[config.mk]
export PLATFORM = asap7
export DESIGN_NAME = bpug_sequencer
export DESIGN_NICKNAME = d
export VERILOG_FILES = /design/src/rtl/bpug_pkg.sv /design/src/rtl/bpug_fetch.sv /design/src/rtl/bpug_sequencer.sv
export SDC_FILE = /design/constraint.sdc
export NUM_CORES = 1
export LEC_CHECK = 0
export BUFFER_PORTS_ARGS = -buffer_cell BUFx2_ASAP7_75t_R
export CAP_MARGIN = 20
export CORE_ASPECT_RATIO = 0.9
export CORE_UTILIZATION = 55
export CORNER = TC
export DETAILED_ROUTE_END_ITERATION = 16
export PLACE_DENSITY = 0.79
export SLEW_MARGIN = 0
export SYNTH_ARGS = -nofsm -noshare
export SYNTH_HDL_FRONTEND = slang
export SYNTH_SLANG_ARGS = --single-unit
[constraint.sdc]
# times in ps, capacitances in fF
create_clock -name clk_bpug -period 390 [get_ports clk_bpug]
set_input_delay 58.5 -clock clk_bpug [delete_from_list [all_inputs] [get_ports clk_bpug]]
set_output_delay 58.5 -clock clk_bpug [all_outputs]
set_load 0.5 [all_outputs]
[src/rtl/bpug_pkg.sv]
// Shared constants, instruction-field layout, state encoding and small helpers
// for the BPU-group sequencer.
package bpug_pkg;

    localparam int INSTR_W    = 13;
    localparam int OP_LSB     = 0;
    localparam int OP_W       = 5;
    localparam int DSEL_BIT   = 5;
    localparam int EN_WGT_BIT = 6;
    localparam int EN_IMG_BIT = 7;
    localparam int UP_BIT     = 8;
    localparam int ISEL_BIT   = 9;
    localparam int WSEL_LSB   = 10;
    localparam int WSEL_W     = 3;

    localparam logic [INSTR_W-1:0] INSTR_NOP = 13'd0;

    localparam int WGT_WORDS = 56;
    localparam int IMG_WORDS = 16;
    localparam int MAX_ROWS  = 9;

    typedef enum logic [2:0] {
        ST_IDLE     = 3'd0,
        ST_LOAD_WGT = 3'd1,
        ST_LOAD_IMG = 3'd2,
        ST_COMPUTE  = 3'd3,
        ST_SHIFT_UP = 3'd4,
        ST_DRAIN    = 3'd5,
        ST_DONE     = 3'd6
    } state_t;

    function automatic logic [INSTR_W-1:0] make_instr(
        input logic [OP_W-1:0]   op,
        input logic              dsel,
        input logic              en_img,
        input logic              en_wgt,
        input logic              up,
        input logic              isel,
        input logic [WSEL_W-1:0] wsel
    );
        logic [INSTR_W-1:0] w;
        w                       = INSTR_NOP;
        w[OP_LSB +: OP_W]       = op;
        w[DSEL_BIT]             = dsel;
        w[EN_WGT_BIT]           = en_wgt;
        w[EN_IMG_BIT]           = en_img;
        w[UP_BIT]               = up;
        w[ISEL_BIT]             = isel;
        w[WSEL_LSB +: WSEL_W]   = wsel;
        return w;
    endfunction

    // Zero rows would never compute, so it is promoted to one pass.
    function automatic logic [3:0] clamp_rows(input logic [3:0] r);
        logic [3:0] c;
        if (r == 4'd0) begin
            c = 4'd1;
        end else if (r > 4'(MAX_ROWS)) begin
            c = 4'(MAX_ROWS);
        end else begin
            c = r;
        end
        return c;
    endfunction

    function automatic logic [2:0] wgt_group(input logic [5:0] n);
        return 3'(n / 6'd7);
    endfunction

endpackage

[src/rtl/bpug_fetch.sv]
// Address counter and single-outstanding read handshake for the on-chip
// buffer, shared by the weight and image load phases.
module bpug_fetch
    import bpug_pkg::*;
#(
    parameter int ADDR_W = 10
) (
    input  logic              clk_bpug,
    input  logic              rst,
    input  logic              flush,
    input  logic              launch,
    input  logic [ADDR_W-1:0] base,
    input  logic [5:0]        len,
    input  logic              rd_valid,
    output logic              rd_req,
    output logic [ADDR_W-1:0] rd_addr,
    output logic [5:0]        idx,
    output logic              accept,
    output logic              last
);

    logic              req_r;
    logic [ADDR_W-1:0] addr_r;
    logic [5:0]        idx_r;

    // A flushed request must not accept a response arriving on the same cycle.
    assign accept  = req_r & rd_valid & ~flush & ~rst;
    assign last    = accept & (idx_r == (len - 6'd1));
    assign rd_req  = req_r;
    assign rd_addr = addr_r;
    assign idx     = idx_r;

    // Request/address counter; a launch on the final accept chains straight into the next phase
    always_ff @(posedge clk_bpug) begin
        if (rst || flush) begin
            req_r  <= 1'b0;
            addr_r <= {ADDR_W{1'b0}};
            idx_r  <= 6'd0;
        end else if (launch) begin
            req_r  <= 1'b1;
            addr_r <= base;
            idx_r  <= 6'd0;
        end else if (accept) begin
            if (last) begin
                req_r <= 1'b0;
            end else begin
                idx_r  <= idx_r + 6'd1;
                addr_r <= addr_r + ADDR_W'(1'b1);
            end
        end
    end

endmodule

[src/rtl/bpug_sequencer.sv]
// Layer-level controller for one BPU group: loads weights and image columns,
// steps the compute window and tags results. Optional stall counter: BPUG_SEQ_PERF_EN.
module bpug_sequencer
    import bpug_pkg::*;
#(
    parameter int BPU_LAT = 2,
    parameter int ADDR_W  = 10
) (
    input  logic              clk_bpug,
    input  logic              rst,
    input  logic              start,
    input  logic              abort,
    input  logic [4:0]        cfg_op,
    input  logic [2:0]        cfg_height,
    input  logic [3:0]        cfg_rows,
    input  logic [ADDR_W-1:0] cfg_wgt_base,
    input  logic [ADDR_W-1:0] cfg_img_base,
    output logic              rd_req,
    output logic [ADDR_W-1:0] rd_addr,
    input  logic              rd_valid,
    input  logic [7:0]        rd_data,
    output logic [12:0]       instr,
    output logic [7:0]        data,
    output logic              sel,
    output logic [2:0]        height,
    output logic              out_valid,
    output logic [3:0]        out_row,
    output logic              out_col,
    output logic              busy,
    output logic              done
`ifdef BPUG_SEQ_PERF_EN
    ,
    output logic [15:0]       stall_cnt
`endif
);

    state_t       state_r;
    logic [3:0]   rows_r;
    logic [3:0]   row_r;
    logic         phase_r;
    logic [12:0]  instr_r;
    logic [7:0]   data_r;
    logic         sel_r;
    logic [2:0]   height_r;
    logic         busy_r;
    logic         done_r;
    logic         iss_v_r;
    logic [3:0]   iss_row_r;
    logic         iss_col_r;

    logic [BPU_LAT-1:0] v_pipe_r;
    logic [BPU_LAT-1:0] col_pipe_r;
    logic [3:0]         row_pipe_r [BPU_LAT];

    logic              fetch_launch_s;
    logic [ADDR_W-1:0] fetch_base_s;
    logic [5:0]        fetch_len_s;
    logic [5:0]        fetch_idx_s;
    logic              fetch_accept_s;
    logic              fetch_last_s;
    logic [BPU_LAT:0]  pend_s;
    logic              drain_clear_s;

    assign fetch_launch_s = ((state_r == ST_IDLE) && start) ||
                            ((state_r == ST_LOAD_WGT) && fetch_last_s);
    assign fetch_base_s   = (state_r == ST_IDLE) ? cfg_wgt_base : cfg_img_base;
    assign fetch_len_s    = (state_r == ST_LOAD_IMG) ? 6'(IMG_WORDS) : 6'(WGT_WORDS);

    bpug_fetch #(.ADDR_W(ADDR_W)) u_fetch (
        .clk_bpug (clk_bpug),
        .rst      (rst),
        .flush    (abort),
        .launch   (fetch_launch_s),
        .base     (fetch_base_s),
        .len      (fetch_len_s),
        .rd_valid (rd_valid),
        .rd_req   (rd_req),
        .rd_addr  (rd_addr),
        .idx      (fetch_idx_s),
        .accept   (fetch_accept_s),
        .last     (fetch_last_s)
    );

    // The last stage drops out by itself, so drain ends once every earlier stage is empty.
    assign pend_s        = {v_pipe_r, iss_v_r};
    assign drain_clear_s = ~|pend_s[BPU_LAT-1:0];

    // Sequencer state machine and registered BPUG-facing outputs
    always_ff @(posedge clk_bpug) begin
        if (rst || abort) begin
            state_r   <= ST_IDLE;
            rows_r    <= 4'd1;
            row_r     <= 4'd0;
            phase_r   <= 1'b0;
            instr_r   <= INSTR_NOP;
            data_r    <= 8'd0;
            sel_r     <= 1'b0;
            height_r  <= 3'd0;
            busy_r    <= 1'b0;
            done_r    <= 1'b0;
            iss_v_r   <= 1'b0;
            iss_row_r <= 4'd0;
            iss_col_r <= 1'b0;
        end else begin
            instr_r   <= INSTR_NOP;
            data_r    <= 8'd0;
            sel_r     <= 1'b0;
            done_r    <= 1'b0;
            iss_v_r   <= 1'b0;
            iss_row_r <= 4'd0;
            iss_col_r <= 1'b0;
            height_r  <= cfg_height;
            busy_r    <= 1'b1;
            case (state_r)
                ST_IDLE: begin
                    height_r <= 3'd0;
                    busy_r   <= 1'b0;
                    if (start) begin
                        state_r  <= ST_LOAD_WGT;
                        rows_r   <= clamp_rows(cfg_rows);
                        row_r    <= 4'd0;
                        phase_r  <= 1'b0;
                        height_r <= cfg_height;
                        busy_r   <= 1'b1;
                    end
                end
                ST_LOAD_WGT: begin
                    if (fetch_accept_s) begin
                        instr_r <= make_instr(5'd0, 1'b0, 1'b0, 1'b1, 1'b0, 1'b0,
                                              wgt_group(fetch_idx_s));
                        data_r  <= rd_data;
                        if (fetch_last_s) begin
                            state_r <= ST_LOAD_IMG;
                        end
                    end
                end
                ST_LOAD_IMG: begin
                    if (fetch_accept_s) begin
                        instr_r <= make_instr(5'd0, 1'b0, 1'b1, 1'b0, 1'b0,
                                              fetch_idx_s[3], 3'd0);
                        data_r  <= rd_data;
                        sel_r   <= 1'b1;
                        if (fetch_last_s) begin
                            state_r <= ST_COMPUTE;
                            row_r   <= 4'd0;
                            phase_r <= 1'b0;
                        end
                    end
                end
                ST_COMPUTE: begin
                    instr_r   <= make_instr(cfg_op, phase_r, 1'b0, 1'b0, 1'b0, 1'b0, 3'd0);
                    iss_v_r   <= 1'b1;
                    iss_row_r <= row_r;
                    iss_col_r <= phase_r;
                    phase_r   <= ~phase_r;
                    if (phase_r) begin
                        if (row_r < (rows_r - 4'd1)) begin
                            state_r <= ST_SHIFT_UP;
                        end else begin
                            state_r <= ST_DRAIN;
                        end
                    end
                end
                ST_SHIFT_UP: begin
                    instr_r <= make_instr(5'd0, 1'b0, 1'b0, 1'b0, 1'b1, 1'b0, 3'd0);
                    row_r   <= row_r + 4'd1;
                    state_r <= ST_COMPUTE;
                end
                ST_DRAIN: begin
                    if (drain_clear_s) begin
                        state_r <= ST_DONE;
                        done_r  <= 1'b1;
                    end
                end
                ST_DONE: begin
                    state_r  <= ST_IDLE;
                    height_r <= 3'd0;
                    busy_r   <= 1'b0;
                end
                default: begin
                    state_r  <= ST_IDLE;
                    height_r <= 3'd0;
                    busy_r   <= 1'b0;
                end
            endcase
        end
    end

    // Result-tag delay line matching the BPU latency
    always_ff @(posedge clk_bpug) begin
        if (rst || abort) begin
            v_pipe_r   <= {BPU_LAT{1'b0}};
            col_pipe_r <= {BPU_LAT{1'b0}};
            for (int i = 0; i < BPU_LAT; i++) begin
                row_pipe_r[i] <= 4'd0;
            end
        end else begin
            v_pipe_r[0]   <= iss_v_r;
            col_pipe_r[0] <= iss_col_r;
            row_pipe_r[0] <= iss_row_r;
            for (int i = 1; i < BPU_LAT; i++) begin
                v_pipe_r[i]   <= v_pipe_r[i-1];
                col_pipe_r[i] <= col_pipe_r[i-1];
                row_pipe_r[i] <= row_pipe_r[i-1];
            end
        end
    end

    assign instr     = instr_r;
    assign data      = data_r;
    assign sel       = sel_r;
    assign height    = height_r;
    assign busy      = busy_r;
    assign done      = done_r;
    assign out_valid = v_pipe_r[BPU_LAT-1];
    assign out_col   = col_pipe_r[BPU_LAT-1];
    assign out_row   = row_pipe_r[BPU_LAT-1];

`ifdef BPUG_SEQ_PERF_EN
    logic [15:0] stall_cnt_r;

    // Saturating count of cycles spent waiting on the buffer
    always_ff @(posedge clk_bpug) begin
        if (rst) begin
            stall_cnt_r <= 16'd0;
        end else if ((state_r == ST_IDLE) && start && !abort) begin
            stall_cnt_r <= 16'd0;
        end else if (rd_req && !rd_valid && (stall_cnt_r != 16'hFFFF)) begin
            stall_cnt_r <= stall_cnt_r + 16'd1;
        end
    end

    assign stall_cnt = stall_cnt_r;
`endif

endmodule

==> results.json <==
{
  "status": "finished clean",
  "switchingPower_w": 0.000106,
  "combPwrFrac_pct": 11.3,
  "layout_common_cells": "BUFx2, DFFHQNx1, INVx1",
  "grt_pass1_vias": 3226,
  "layout_commonest_cell": "BUFx2",
  "finalClockSkew_ps": 5.72,
  "totalPowerFinal_w": 0.000391,
  "die_area_um2": 133,
  "fmax_mhz": 2780,
  "yosys.cell_types.count": 40,
  "n_antenna_cell": 0,
  "grt_max_degree": 25,
  "avgSynthCellArea_um2": 0.127,
  "pwr-share-seq_pct": 58.3,
  "core_um2": 89.0,
  "rsz0062_at_grt": "false",
  "internal-power_w": 0.000285,
  "utilization_pct": 65.7,
  "via_per_inst": 6.24,
  "drt_iter0_drc": 75,
  "gr-total-overflow": 0,
  "worstSkewPairLatency_ps": 65,
  "hold_class": "in2reg",
  "vdd_drop_max_mv": 2.38,
  "wl_m4_um": 99,
  "drtAntennaViolNets": 0,
  "path_clk_slew_ps": 39,
  "worst_pin_slew_ps": 122,
  "area_growth_pct": 17.3,
  "grt_pass1_wl_mm": 1.41,
  "ys_async_sr_fraction_pct": 0,
  "synthesis.nets": 436,
  "period_needed_ps": 360,
  "cts.path.max_buffers": 2,
  "grt_usage_pct": 7.99,
  "power_density_mw_per_mm2": 6690,
  "max_cap_viol_count": 0,
  "final_hold_viol_count": 0,
  "wl_m2_um": 339,
  "yosysTopAreaCell": "DFFHQNx1",
  "start_kind": "flop",
  "fin_setup_tns_ps": 0,
  "cts_root_buf": "BUFx2",
  "m3_length_um": 375,
  "die_h_um": 11.0,
  "vias": 3439,
  "fillers": 472,
  "slew_violations": 0,
  "finalInstanceArea_um2": 58.4,
  "path_class": "reg2reg",
  "cts_setup_buffers": 0,
  "ys_ff_latch": 74,
  "yosys_warnings": 1,
  "synth_top_cell_area_share_pct": 43.3,
  "slew_headroom_pct": 62.0,
  "cts_sinks": 74,
  "ys_seq_area_share_pct": 43.3,
  "drive_above_1_share_pct": 45.8,
  "synthTopCellsByArea": "DFFHQNx1, OA21x2, AND2x2",
  "ioPinCount": 89,
  "leakagePower_nw": 55.7,
  "crit_required_ps": 442,
  "worstSetupEndpointType": "flop",
  "die_x_um": 12.0,
  "start_util_pct": 56.0,
  "rows": 33,
  "dp_hpwl_um": 652,
  "worst_ep_arrival_time_ps": 412,
  "drc_errors": 0,
  "power.share.switching_pct": 27.1,
  "wire_per_inst_um": 1.54,
  "htreeDepth": 3,
  "cts_tree": "built",
  "multi_input_area_um2": 23.2,
  "gp_congestion": 0.583,
  "ff_latch_area_um2": 21.6,
  "cts_hold_buffers": 0,
  "timing.final.setup_violations": 0,
  "wirelength_um": 850,
  "post_dp_cell_area_um2": 56.9,
  "synth_top_flop_cell": "DFFHQNx1",
  "nets": 525,
  "timing.final.crit_share_pct": 92.3,
  "drtPass1Iterations": 4,
  "crit_path_max_fanout": 16,
  "numCtsBuffers": 9,
  "io_buffer_count": 88,
  "syn_inst": 391,
  "syn_area_um2": 49.8,
  "cts_resized": 0,
  "clock_power_share_pct": 30.4
}
## metrics by stage
stage	hold WS (ps)	setup slack (ps)	cells
after floorplan	48.5	85.8	391
after global placement	49.4	44.1	531
after detailed placement	49.3	37.6	531
after CTS	3.38	34.6	547
after global routing	1.16	19.7	551
final	6.31	30.2	551
## critical path, stage by stage, from the launching register on
cell and delay [ps]:
DFFHQNx1 102, INVx8 18, OR3x1 36, AND4x2 24
OA21x2 33, AOI21x1 60, OA21x2 42, AND3x2 28
## metal layers
layer	vias to the layer above	track usage [%]
M4	47	3.01
M1	1433	-
M6	0	0
M3	220	14.9
M2	1737	18.1
M7	-	0
M5	2	3.19
## power groups by stage
stage               Clock [W]  Sequential, W  Combinational (W)
floorplan                   0       0.000238          0.0000313
global placement            0       0.000238          0.0000428
detailed placement          0       0.000238          0.0000433
CTS                  0.000120       0.000228          0.0000434
global route         0.000127       0.000228          0.0000464
finish               0.000119       0.000228          0.0000440
## state kept, by name, summed over array words and instances, names as in the netlist
signal           flops
data                 8
state_r              3
u_fetch.idx          6
iss_row_r            4
height               3
busy                 1
iss_v_r              1
u_fetch.rd_req       1
iss_col_r            1
sel                  1
u_fetch.rd_addr     10
col_pipe_r           2
row_pipe_r           8
rows_r               4
v_pipe_r             2
row_r                4
instr               13
done                 1
phase_r              1
## cell usage after synthesis, drive strengths merged, types with 3 or more instances
| master | n |
|---|---|
| NOR2 | 23 |
| AO21 | 19 |
| OA211 | 3 |
| OA21 | 34 |
| DFFHQN | 74 |
| NAND2 | 10 |
| BUF | 24 |
| AND2 | 40 |
| OR2 | 6 |
| NOR3 | 3 |
| AND4 | 6 |
| OR4 | 10 |
| OAI21 | 7 |
| OR3 | 21 |
| AOI21 | 6 |
| INV | 62 |
| XNOR2 | 9 |
| AND3 | 23 |
## layout make-up
| type | instances | area share [%] |
|---|---|---|
| inverter | 62 | 4.89 |
| tap | 66 | 3.29 |
| multi-input combinational | 231 | 39.7 |
| clock inverter | 5 | 0.823 |
| clock buffer | 11 | 1.37 |
| sequential | 74 | 36.9 |
| timing repair buffer | 102 | 13.0 |
## path summary, 6_finish.rpt
check               startpoint            endpoint  slack (ps)  cells after the start
setup / recovery    state_r[2]  u_fetch.rd_addr[6]          30                      7
hold / removal       cfg_op[0]            instr[0]           6                      2
setup reg to reg    state_r[2]  u_fetch.rd_addr[6]          30                      7
hold reg to reg   iss_row_r[1]    row_pipe_r[0][1]          43                      1
## kinds of logic (layout without fill, tap and decap cells)
logic type	Yosys count	count (layout)	share of synthesized area (%)
AO/OA/AOI/OAI	73	73	15.4
adder cells (fa/ha/maj)	2	2	0.527
AND/OR/NAND/NOR	145	145	27.0
XOR/XNOR	11	11	3.66
flip-flops	74	74	43.3
buffers and inverters	86	180	10.1
(Power assumes the default switching activity.)
